--- src/rtl/stdlatch_bank_pkg.sv ---
// stdlatch_bank_pkg: shared types and helpers for the latch bank.
// Holds the channel state enum, address-width derivation and even parity.
package stdlatch_bank_pkg;

    typedef enum logic [1:0] {
        ST_EMPTY  = 2'd0,
        ST_LOADED = 2'd1,
        ST_LOCKED = 2'd2
    } ch_state_e;

    // Address width for n channels; never narrower than one bit.
    function automatic int aw_of(input int n);
        return (n <= 2) ? 1 : $clog2(n);
    endfunction

    // Even-parity bit: makes the total count of ones (data + bit) even.
    function automatic logic even_par(input logic [31:0] d);
        return ^d;
    endfunction

endpackage

--- src/rtl/stdlatch_bank_cell.sv ---
// stdlatch_bank_cell: one channel of the bank (state, data, optional parity).
// Ports: clk, rst_n (sync active-low), pre_n (sync preset, active-low),
//        wr_hit, wr_lock, wr_data in; data, locked out.
//        With STDLATCH_BANK_PARITY_EN: par out (stored parity bit).
module stdlatch_bank_cell
    import stdlatch_bank_pkg::*;
#(
    parameter int               WIDTH   = 8,
    parameter logic [WIDTH-1:0] PRE_VAL = '1
) (
    input  logic             clk,
    input  logic             rst_n,
    input  logic             pre_n,
    input  logic             wr_hit,
    input  logic             wr_lock,
    input  logic [WIDTH-1:0] wr_data,
`ifdef STDLATCH_BANK_PARITY_EN
    output logic             par,
`endif
    output logic [WIDTH-1:0] data,
    output logic             locked
);

    ch_state_e        state_q, state_d;
    logic [WIDTH-1:0] data_q, data_d;

    // Preset wins; a write only lands when the channel is not locked.
    always_comb begin
        state_d = state_q;
        data_d  = data_q;
        unique case (1'b1)
            !pre_n: begin
                state_d = ST_EMPTY;
                data_d  = PRE_VAL;
            end
            (pre_n && wr_hit && (state_q != ST_LOCKED)): begin
                state_d = wr_lock ? ST_LOCKED : ST_LOADED;
                data_d  = wr_data;
            end
            default: ;
        endcase
    end

    always_ff @(posedge clk) begin
        if (!rst_n) begin
            state_q <= ST_EMPTY;
            data_q  <= PRE_VAL;
        end else begin
            state_q <= state_d;
            data_q  <= data_d;
        end
    end

`ifdef STDLATCH_BANK_PARITY_EN
    logic par_q;

    always_ff @(posedge clk) begin
        if (!rst_n || !pre_n) begin
            par_q <= even_par(32'(PRE_VAL));
        end else if (wr_hit && (state_q != ST_LOCKED)) begin
            par_q <= even_par(32'(wr_data));
        end
    end

    assign par = par_q;
`endif

    assign data   = data_q;
    assign locked = (state_q == ST_LOCKED);

endmodule

--- src/rtl/stdlatch_bank.sv ---
// stdlatch_bank: NCH x WIDTH holding-register bank with preset, write-lock
// and a one-cycle addressed read. Optional parity: STDLATCH_BANK_PARITY_EN.
// Ports: CLK, RST_N (sync active-low), PRE_N[NCH], WR_EN/WR_ADDR/WR_DATA/
//        WR_LOCK, RD_EN/RD_ADDR in; RD_DATA, RD_VALID, Q_ALL, LOCKED, ERR
//        out; RD_PERR out only when parity is enabled.
module stdlatch_bank
    import stdlatch_bank_pkg::*;
#(
    parameter int               WIDTH   = 8,
    parameter int               NCH     = 4,
    parameter logic [WIDTH-1:0] PRE_VAL = '1,
    parameter int               AW      = aw_of(NCH)
) (
    input  logic                 CLK,
    input  logic                 RST_N,
    input  logic [NCH-1:0]       PRE_N,
    input  logic                 WR_EN,
    input  logic [AW-1:0]        WR_ADDR,
    input  logic [WIDTH-1:0]     WR_DATA,
    input  logic                 WR_LOCK,
    input  logic                 RD_EN,
    input  logic [AW-1:0]        RD_ADDR,
    output logic [WIDTH-1:0]     RD_DATA,
    output logic                 RD_VALID,
    output logic [NCH*WIDTH-1:0] Q_ALL,
    output logic [NCH-1:0]       LOCKED,
`ifdef STDLATCH_BANK_PARITY_EN
    output logic                 RD_PERR,
`endif
    output logic                 ERR
);

    logic [WIDTH-1:0] ch_q [NCH];
    logic [NCH-1:0]   wr_hit;
    logic             wr_in_rng;
    logic             rd_in_rng;
    logic [WIDTH-1:0] rd_mux;
    logic             err_d;

    assign wr_in_rng = ({1'b0, WR_ADDR} < (AW+1)'(NCH));
    assign rd_in_rng = ({1'b0, RD_ADDR} < (AW+1)'(NCH));

`ifdef STDLATCH_BANK_PARITY_EN
    logic [NCH-1:0] ch_par;
    logic           rd_par;
    logic           perr_d;
`endif

    for (genvar i = 0; i < NCH; i++) begin : g_ch
        assign wr_hit[i] = WR_EN && (WR_ADDR == AW'(i));

        stdlatch_bank_cell #(
            .WIDTH   (WIDTH),
            .PRE_VAL (PRE_VAL)
        ) u_cell (
            .clk     (CLK),
            .rst_n   (RST_N),
            .pre_n   (PRE_N[i]),
            .wr_hit  (wr_hit[i]),
            .wr_lock (WR_LOCK),
            .wr_data (WR_DATA),
`ifdef STDLATCH_BANK_PARITY_EN
            .par     (ch_par[i]),
`endif
            .data    (ch_q[i]),
            .locked  (LOCKED[i])
        );

        assign Q_ALL[i*WIDTH +: WIDTH] = ch_q[i];
    end

    // Loop mux keeps out-of-range addresses from indexing past the array.
    always_comb begin
        rd_mux = '0;
        for (int i = 0; i < NCH; i++) begin
            if (RD_ADDR == AW'(i)) rd_mux = ch_q[i];
        end
    end

`ifdef STDLATCH_BANK_PARITY_EN
    always_comb begin
        rd_par = 1'b0;
        for (int i = 0; i < NCH; i++) begin
            if (RD_ADDR == AW'(i)) rd_par = ch_par[i];
        end
    end

    assign perr_d = RD_EN && rd_in_rng &&
                    (even_par(32'(rd_mux)) != rd_par);
`endif

    // A preset on the target drops the write silently, so it cannot err.
    always_comb begin
        err_d = 1'b0;
        if (WR_EN && !wr_in_rng)       err_d = 1'b1;
        if (|(wr_hit & LOCKED & PRE_N)) err_d = 1'b1;
        if (RD_EN && !rd_in_rng)       err_d = 1'b1;
`ifdef STDLATCH_BANK_PARITY_EN
        if (perr_d)                    err_d = 1'b1;
`endif
    end

    always_ff @(posedge CLK) begin
        if (!RST_N) begin
            RD_DATA  <= '0;
            RD_VALID <= 1'b0;
            ERR      <= 1'b0;
        end else begin
            RD_VALID <= RD_EN;
            ERR      <= err_d;
            if (RD_EN) RD_DATA <= rd_in_rng ? rd_mux : '0;
        end
    end

`ifdef STDLATCH_BANK_PARITY_EN
    always_ff @(posedge CLK) begin
        if (!RST_N) RD_PERR <= 1'b0;
        else        RD_PERR <= perr_d;
    end
`endif

endmodule

--- config.mk ---
export PLATFORM = asap7
export DESIGN_NAME = stdlatch_bank
export DESIGN_NICKNAME = d
export VERILOG_FILES = /design/src/rtl/stdlatch_bank_pkg.sv /design/src/rtl/stdlatch_bank_cell.sv /design/src/rtl/stdlatch_bank.sv
export SDC_FILE = /design/constraint.sdc
export NUM_CORES = 1
export LEC_CHECK = 0
export BUFFER_PORTS_ARGS = -buffer_cell BUFx2_ASAP7_75t_R
export CORE_UTILIZATION = 31
export CORNER = BC
export DETAILED_ROUTE_END_ITERATION = 10
export PLACE_DENSITY_LB_ADDON = 0.12
export SETUP_SLACK_MARGIN = 5.0
export SKIP_LAST_GASP = 1
export SYNTH_ARGS = -nofsm -noshare
export SYNTH_HDL_FRONTEND = slang
export SYNTH_SLANG_ARGS = --single-unit
export TNS_END_PERCENT = 5
--- constraint.sdc ---
# times in ps, capacitances in fF
create_clock -name CLK -period 370 [get_ports CLK]
set_clock_uncertainty 15 [all_clocks]
set_input_delay 92.5 -clock CLK [delete_from_list [all_inputs] [get_ports CLK]]
set_output_delay 92.5 -clock CLK [all_outputs]
set_load 0.5 [all_outputs]
==> run_results.csv, run 1 <==
group,metric,value,unit
synthesis,syn_area_per_cell,0.117,sq um
floorplanning,core_area,123,sq um
synthesis,syn_nets,354,
pwr,power_density,8890,nW/um^2
cts,root_buffer,"BUFx4",
timing,fin_ws,75.6,ps
timing,tns,0,ps
critical_path,reg2reg_from,"g_ch[1].u_cell.state_q[0]$_SDFFE_PN0P_",
cts,cts_setup_buffers,0,
floorplanning,initial_core_util,31.6,%
global_routing,grt_first_pass_wirelength,1.53,mm
synthesis,yosys_warnings,1,
hold_path,hold_path.startpoint,"g_ch[1].u_cell.data[2]$_SDFFE_PN1P_",
pwr,p_leak,29.6,nW
floorplanning,die_h,13.2,um
timing,finalSetupViolations,0,
flow_run,cap_violations,0,
placement,port_buffers,66,
floorplanning,die_area,174,sq um
detailed_routing,drcViolationCount,0,
timing,hold_viol,0,
synthesis,ys_seq_area_share,37.5,%
final_layout,n_antenna_cell,0,
timing,fin_crit_sh,79.6,%
final_layout,ff_latch_area,14.6,sq um
critical_path,worstPathMaxFanout,11,
synthesis,mappedNetlistArea,38.9,sq um
critical_path,cp_slowest_stage_delay,45,ps
critical_path,crit_slowest_cell,"DFFHQNx1",
detailed_routing,post_drt_via_cell_ratio,6.75,
cts,cts_tree,"built",
detailed_routing,firstDrtPassIters,4,
critical_path,endpoint_kind,"output pin",
critical_path,arrival,187,ps
cts,clk_pin_slew_worst_paths,20,ps
global_routing,grt_max_degree,33,
final_layout,nFillCells,670,
placement,hpwl,767,um
timing,maxSlewHeadroom,59.5,%
cts,cts_hold_buf,0,
detailed_routing,vias,3111,
floorplanning,ios,67,
timing,fmax,3.40,GHz
final_layout,multi_input_area,18.8,sq um
final_layout,fin_nets,400,
timing,tightest_slew,130,ps
detailed_routing,drt-initial-drc-count,50,
global_routing,grtUsageTotal,6.91,%
critical_path,cp-start-kind,"register",
timing,grt_setup_unrepaired,"false",
pwr,max-vdd-ir-drop,2490,uV
critical_path,crit_start,"g_ch[1].u_cell.state_q[0]$_SDFFE_PN0P_",
critical_path,path_class,"reg2out",
cts,worstSkewPairLatency,43,ps
cts,cts_buffers,5,
cts,cts_resized,0,
hold_path,min_path_type,"reg2reg",
global_routing,overflow,0,
cts,cts_max_level,2,
detailed_routing,ant_nets,0,
timing,drv_slew,0,
final_layout,layout-drive-gt1-share,36.4,%
synthesis,syn_inst,333,
cts,clockBufferDepth,2,
critical_path,required,263,ps
synthesis,ys_ff_latch,50,
synthesis,synthDistinctLibCells,18,
timing,min_period,294,ps
floorplanning,die_w,13.2,um
placement,routabilityCongestion,0.540,
run_status,status,"finished clean",
global_routing,grt_pass1_vias,2860,
detailed_routing,wl_per_cell,2.21,um
critical_path,path_cells,"NAND2x1 -> INVx1 -> BUFx2",
placement,post-place-ws,109,ps
detailed_routing,drt-total-wl,1.02,mm
floorplanning,std_cell_rows,41,
final_layout,area_delta_synth_final,15.3,%
cts,clock_sinks,50,
-- routing by layer --
layer | wire [um] | GRT usage [%] | vias to the layer above
M5 | 22 | 1.50 | 0
M3 | 473 | 13.5 | 169
M1 | - | - | 1205
M4 | 85 | 2.15 | 28
M7 | 0 | 0 | -
M6 | 0 | 0 | 0
M2 | 437 | 16.5 | 1709
-- metrics by stage --
step | utilization, % | instances | power [mW] | hold WS (ps) | area, sq um
finish | 36.4 | 461 | 0.399 | 35.5 | 44.8
global route | 36.4 | 461 | 0.408 | 37.1 | 44.8
CTS | 36.4 | 461 | 0.401 | 35.7 | 44.8
detailed placement | 35.6 | 454 | 0.272 | 35.1 | 43.9
global placement | 35.6 | 454 | 0.272 | 35.0 | 43.9
floorplan | - | 333 | 0.258 | 34.2 | 38.9
-- cells by family after synthesis --
group	after synthesis	share of synthesized area (%)
AO/OA/AOI/OAI	95	28.2
AND/OR/NAND/NOR	89	20.3
flip-flops	50	37.5
buffers and inverters	99	14.1
-- registers in the layout, summed over array words and instances (netlist names) --
register	flops
ERR	1
RD_DATA	8
RD_VALID	1
g_ch.u_cell.data	32
g_ch.u_cell.state_q	8
-- cells in the mapped netlist --
cell / count / area [sq um]
BUFx2: 26 / 1.90
AND4x1: 4 / 0.408
AND3x1: 43 / 3.76
NAND2x1: 19 / 1.66
BUFx3: 1 / 0.0875
OR4x1: 3 / 0.306
DFFHQNx1: 50 / 14.6
AO32x1: 2 / 0.233
BUFx12f: 1 / 0.262
OR3x1: 8 / 0.700
AND2x2: 2 / 0.175
INVx2: 1 / 0.0583
NOR2x1: 10 / 0.875
BUFx6f: 1 / 0.146
OA21x2: 9 / 0.919
INVx1: 69 / 3.02
OA211x2: 51 / 5.95
OAI21x1: 33 / 3.85
-- critical path: cells and delay by family (launching register included) --
kind | cells | cell delay [ps]
buffers and inverters | 2 | 61
flip-flops | 1 | 45
AND/OR/NAND/NOR | 1 | 36
-- report_power, final --
group | internal (mW) | switching (mW) | total (mW)
registers | 0.208 | 0.00254 | 0.210
logic | 0.0223 | 0.0308 | 0.0532
clock network | 0.0691 | 0.0661 | 0.135
total | 0.299 | 0.0995 | 0.399
-- area by class of cell --
class | instances | area share [%]
multi-input cells | 184 | 42.0
well taps | 82 | 5.33
flip-flops and latches | 50 | 32.5
inverters | 70 | 6.86
repair buffers | 68 | 11.1
clock buffers | 7 | 2.18
-- worst paths after layout --
check                                   endpoint  slack (ps)  cells after the start
max reg2reg                       ERR$_SDFF_PN0_         181                      4
max                                    LOCKED[1]          76                      3
min          g_ch[1].u_cell.data[2]$_SDFFE_PN1P_          35                      2
min reg2reg  g_ch[1].u_cell.data[2]$_SDFFE_PN1P_          35                      2
-- placed cells by master, fill, tap and decap left out --
master	Yosys	layout
OAI21x1	33	33
BUFx2	26	66
BUFx4	0	5
AND4x1	4	4
OA211x2	51	51
BUFx3	1	2
NAND2x1	19	19
AND3x1	43	43
INVx2	1	1
OR4x1	3	3
INVx1	69	69
AND2x2	2	2
BUFx12	0	2
DFFHQNx1	50	50
OR3x1	8	8
NOR2x1	10	10
AO32x1	2	2
OA21x2	9	9
(Power assumes the default switching activity.)
==> inputs of run 2 (changes only) <==
clock period = 290 ps   (was 370 ps; I/O delays follow)
==> run 2 against run 1 <==
- critical path type unchanged
- clock power hardly changed
- global-route usage increased by 0.25 points
- wire length increased by 0.20%
==> run_results.csv, run 2 (synthesized netlist as in run 1, its figures left out) <==
group,metric,value,unit
timing,tns,0,ps
detailed_routing,post_drt_via_cell_ratio,6.75,
detailed_routing,m4_length,81,um
timing,fin_crit_sh,94.4,%
critical_path,cp_slowest_stage_delay,45,ps
hold_path,min_path_type,"in2reg",
cts,cts_buffers,5,
floorplanning,ios,67,
placement,hpwl,765,um
global_routing,grtUsageTotal,7.16,%
final_layout,area_delta_synth_final,14.7,%
cts,worstSkewPairLatency,44,ps
final_layout,post-route-cell-area,44.6,sq um
placement,routabilityCongestion,0.537,
floorplanning,std_cell_rows,41,
critical_path,required,203,ps
global_routing,grt_first_pass_wirelength,1.55,mm
critical_path,reg2reg_depth,4,
floorplanning,core_area,123,sq um
placement,placed_cell_area,44.0,sq um
pwr,power_density,10500,nW/um^2
timing,min_period,274,ps
pwr,p_leak,29.3,nW
critical_path,worstPathMaxFanout,11,
final_layout,n_antenna_cell,0,
critical_path,arrival,186,ps
critical_path,path_cells,"NAND2x1 -> INVx1 -> BUFx2",
timing,finalSetupViolations,0,
floorplanning,die_w,13.2,um
flow_run,cap_violations,0,
hold_path,holdPathStages,3,
final_layout,largest_reg_flops,32,
detailed_routing,wl_m2,452,um
global_routing,grt_max_degree,34,
critical_path,path_class,"reg2out",
final_layout,utilization,36.2,%
cts,cts_tree,"built",
detailed_routing,wl_per_cell,2.21,um
critical_path,endpoint_kind,"output pin",
final_layout,final_common_cell,"INVx1",
cts,cts_setup_buffers,0,
timing,tightest_slew,129,ps
cts,cts_max_level,2,
global_routing,overflow,0,
detailed_routing,firstDrtPassIters,4,
final_layout,final_cell_mix,"INVx1 (69), BUFx2 (66), OA211x2 (51), DFFHQNx1 (50), AND3x1 (43)",
pwr,power,0.470,mW
floorplanning,die_h,13.2,um
detailed_routing,drt-initial-drc-count,63,
placement,dp_cells,455,
cts,cts_hold_buf,0,
cts,clock_sinks,50,
global_routing,grt_pass1_vias,2840,
cts,clockBufferDepth,2,
critical_path,cp-start-kind,"register",
detailed_routing,drt-total-wl,1.02,mm
timing,maxSlewHeadroom,59.7,%
timing,fmax,3.65,GHz
final_layout,nFillCells,659,
detailed_routing,wl_m3,460,um
placement,port_buffers,66,
cts,root_buffer,"BUFx4",
floorplanning,initial_core_util,31.6,%
timing,drv_slew,0,
floorplanning,die_area,174,sq um
cts,cts_resized,0,
run_status,status,"finished clean",
critical_path,crit_slowest_cell,"DFFHQNx1",
detailed_routing,drcViolationCount,0,
final_layout,final_cell_count_no_fill,461,
timing,grt_setup_unrepaired,"false",
final_layout,fin_nets,401,
detailed_routing,vias,3114,
detailed_routing,ant_nets,0,
final_layout,layout-drive-gt1-share,36.4,%
cts,clk_pin_slew_worst_paths,21,ps
pwr,max-vdd-ir-drop,3650,uV
timing,hold_viol,0,
## run 2: changes by cell type in the layout (fill, tap and decap cells not counted)
cell / change
BUFx12: -2
BUFx3: +1
BUFx4f: +1
## run 2: per-layer routing
metal | part of all wire [%] | track usage, % | up-vias
M2 | 44 | 17.3 | 1717
M3 | 45 | 13.3 | 161
M1 | - | - | 1206
M6 | 0 | 0 | 0
M7 | 0 | 0 | -
M4 | 7.9 | 2.60 | 30
M5 | 2.5 | 1.94 | 0
## run 2: per-stage QoR
stage	worst slack [ps]	hold WS [ps]
after detailed placement	49.2	35.1
after CTS	16.3	26.1
after global placement	50.9	35.1
after floorplan	97.2	34.2
after global routing	7.73	25.0
final	16.1	26.6
## run 2: critical path: cells and delay by family (launching register included)
family,cells,cell delay [ps]
buf+inv,2,61
simple gates,1,35
flops,1,45
## run 2: final cells by class
| type | instances | area, sq um | share of cell area [%] |
|---|---|---|---|
| multi-input combinational | 184 | 18.8 | 42.2 |
| inverter | 70 | 3.08 | 6.90 |
| sequential | 50 | 14.6 | 32.7 |
| timing repair buffer | 69 | 5.07 | 11.4 |
| tap | 82 | 2.39 | 5.36 |
| clock buffer | 6 | 0.627 | 1.41 |
## run 2: worst paths after layout
path | start | slack, ps | to
max | g_ch[0].u_cell.state_q[0]$_SDFFE_PN0P_ | 16 | LOCKED[0]
min | WR_DATA[3] | 27 | g_ch[3].u_cell.data[3]$_SDFFE_PN1P_
max reg2reg | g_ch[0].u_cell.state_q[0]$_SDFFE_PN0P_ | 102 | g_ch[0].u_cell.data[5]$_SDFFE_PN1P_
min reg2reg | g_ch[1].u_cell.data[7]$_SDFFE_PN1P_ | 35 | g_ch[1].u_cell.data[7]$_SDFFE_PN1P_
## run 2: power breakdown
part           leakage (nW)  total [mW]  internal [mW]  switching [mW]
clock network         0.468       0.133         0.0502          0.0832
registers              6.91       0.268          0.265         0.00327
logic                  21.9      0.0681         0.0289          0.0392
==> inputs of run 3 (changes only) <==
--- a/config.mk
+++ b/config.mk
@@ -12,2 +12,3 @@
 export PLACE_DENSITY_LB_ADDON = 0.12
+export RECOVER_POWER = 50
 export SETUP_SLACK_MARGIN = 5.0
==> constraint.sdc (replaced) <==
# times in ps, capacitances in fF
create_clock -name CLK -period 290 [get_ports CLK]
set_clock_uncertainty 15 [all_clocks]
set_input_delay 43.5 -clock CLK [delete_from_list [all_inputs] [get_ports CLK]]
set_output_delay 43.5 -clock CLK [all_outputs]
set_load 0.5 [all_outputs]
==> run 3 against run 2 <==
- cell count up 2.0%
- highest routed layer unchanged
- critical path depth unchanged
- wire length about the same
- clock power about the same
- utilization up 0.50 points
- clock-buffer cell count up 1
- die area unchanged
- worst hold slack worse by 18 ps
- largest power group unchanged
- sequential share of layout area down 0.44 points
- first-iteration DRC count down 14%
==> run_results.csv, run 3 (synthesized netlist as in run 1, its figures left out) <==
group,metric,value,unit
detailed_routing,ant_nets,0,
detailed_routing,drcViolationCount,0,
final_layout,area_delta_synth_final,16.2,%
pwr,power,0.473,mW
final_layout,n_antenna_cell,0,
timing,fin_crit_sh,84.7,%
timing,grt_setup_unrepaired,"false",
placement,dp_cells,455,
detailed_routing,vias,3199,
placement,port_buffers,66,
critical_path,crit_slowest_cell,"DFFHQNx1",
pwr,max-vdd-ir-drop,3290,uV
placement,routabilityCongestion,0.535,
global_routing,grt_max_degree,33,
detailed_routing,post_drt_via_cell_ratio,6.81,
timing,finalSetupViolations,0,
placement,hpwl,768,um
floorplanning,core_area,123,sq um
hold_path,min_path_type,"in2reg",
timing,drv_slew,0,
timing,tns,0,ps
cts,cts_max_level,2,
pwr,p_clk_share,28.3,%
critical_path,path_class,"reg2out",
timing,tightest_slew,129,ps
flow_run,cap_violations,0,
cts,cts_buffers,5,
pwr,switchingPower,0.126,mW
floorplanning,initial_core_util,31.6,%
pwr,power_frac_seq,56.8,%
detailed_routing,drt-total-wl,1.02,mm
global_routing,grt_first_pass_wirelength,1.56,mm
cts,worstSkewPairLatency,44,ps
pwr,power_density,10500,nW/um^2
floorplanning,ios,67,
detailed_routing,drt-initial-drc-count,54,
floorplanning,die_w,13.2,um
timing,min_period,246,ps
final_layout,fin_nets,409,
global_routing,overflow,0,
placement,post-place-ws,77.8,ps
final_layout,largest_reg_flops,32,
final_layout,final_common_cell,"BUFx2",
timing,maxSlewHeadroom,59.6,%
critical_path,endpoint_kind,"output pin",
pwr,p_leak,29.7,nW
pwr,p_sw_share,26.7,%
final_layout,layout-drive-gt1-share,37.9,%
global_routing,grtUsageTotal,7.05,%
global_routing,grt_pass1_vias,2871,
cts,clk_pin_slew_worst_paths,22,ps
pwr,p_comb_share,15.0,%
floorplanning,die_h,13.2,um
run_status,status,"finished clean",
critical_path,required,232,ps
timing,fin_ws,44.3,ps
critical_path,path_cells,"NAND2x1 -> INVx1 -> BUFx2",
final_layout,final_cell_mix,"BUFx2 (76), INVx1 (69), OA211x2 (51), DFFHQNx1 (50), AND3x1 (43)",
final_layout,final_cell_count_no_fill,470,
pwr,intPower,0.346,mW
critical_path,path_buf_inv,2,
cts,root_buffer,"BUFx4",
cts,clockBufferDepth,2,
floorplanning,std_cell_rows,41,
critical_path,cp_slowest_stage_delay,45,ps
timing,fmax,4.07,GHz
critical_path,cp-start-kind,"register",
critical_path,worstPathMaxFanout,11,
detailed_routing,firstDrtPassIters,3,
cts,clock_sinks,50,
critical_path,arrival,187,ps
cts,cts_tree,"built",
detailed_routing,wl_per_cell,2.17,um
floorplanning,die_area,174,sq um
critical_path,crit_family,"buffers and inverters",
timing,hold_viol,0,
run 3: cell types whose count changed in the layout (fill, tap and decap cells not counted):
cell    delta
BUFx4f     -1
BUFx2     +10
run 3: path summary, 6_finish.rpt:
path | depth (start not counted) | endpoint | start | slack [ps]
max | 3 | LOCKED[0] | g_ch[0].u_cell.state_q[0]$_SDFFE_PN0P_ | 44
min reg2reg | 2 | g_ch[1].u_cell.data[2]$_SDFFE_PN1P_ | g_ch[1].u_cell.data[2]$_SDFFE_PN1P_ | 35
max reg2reg | 4 | g_ch[1].u_cell.data[0]$_SDFFE_PN1P_ | g_ch[1].u_cell.state_q[0]$_SDFFE_PN0P_ | 102
min | 2 | RD_VALID$_SDFF_PN0_ | RD_EN | 8
run 3: cell type report:
| type | count | area, sq um |
|---|---|---|
| tap | 82 | 2.39 |
| inverter | 70 | 3.08 |
| multi-input combinational | 184 | 18.8 |
| clock buffer | 7 | 0.656 |
| sequential | 50 | 14.6 |
| fill | 688 | 77.9 |
| timing repair buffer | 77 | 5.66 |
run 3: what timing repair did:
item	in CTS	in global routing
setup buffers	0	0
hold buffers	8	0
hold endpoints to repair	8	0
gates resized for setup	0	0
run 3: per-stage QoR:
| step | area [sq um] | utilization [%] | hold WS (ps) |
|---|---|---|---|
| 4_1_cts | 45.2 | 36.7 | 9.65 |
| 6_report | 45.2 | 36.7 | 8.44 |
| 3_5_place_dp | 44.0 | 35.7 | 35.2 |
| 5_1_grt | 45.2 | 36.7 | 9.20 |
| 3_3_place_gp | 44.0 | 35.7 | 35.2 |
| 2_1_floorplan | 38.9 | - | 32.2 |
run 3: worst register-to-register path, stage by stage (launching register included):
cell	delay, ps
DFFHQNx1	44
NAND2x1	36
INVx1	38
OA211x2	34
OAI21x1	9
run 3: power by group through the flow:
stage	clock [mW]	sequential, mW	combinational [mW]
floorplan	0	0.278	0.0503
global placement	0	0.279	0.0685
detailed placement	0	0.279	0.0684
CTS	0.135	0.268	0.0709
finish	0.134	0.268	0.0707
global route	0.142	0.269	0.0743
run 3: routing by layer:
layer | track usage, % | routed length [um]
M2 | 17.3 | 441
M3 | 13.5 | 479
M4 | 2.24 | 80
M5 | 1.34 | 21
M6 | 0 | 0
M7 | 0 | 0
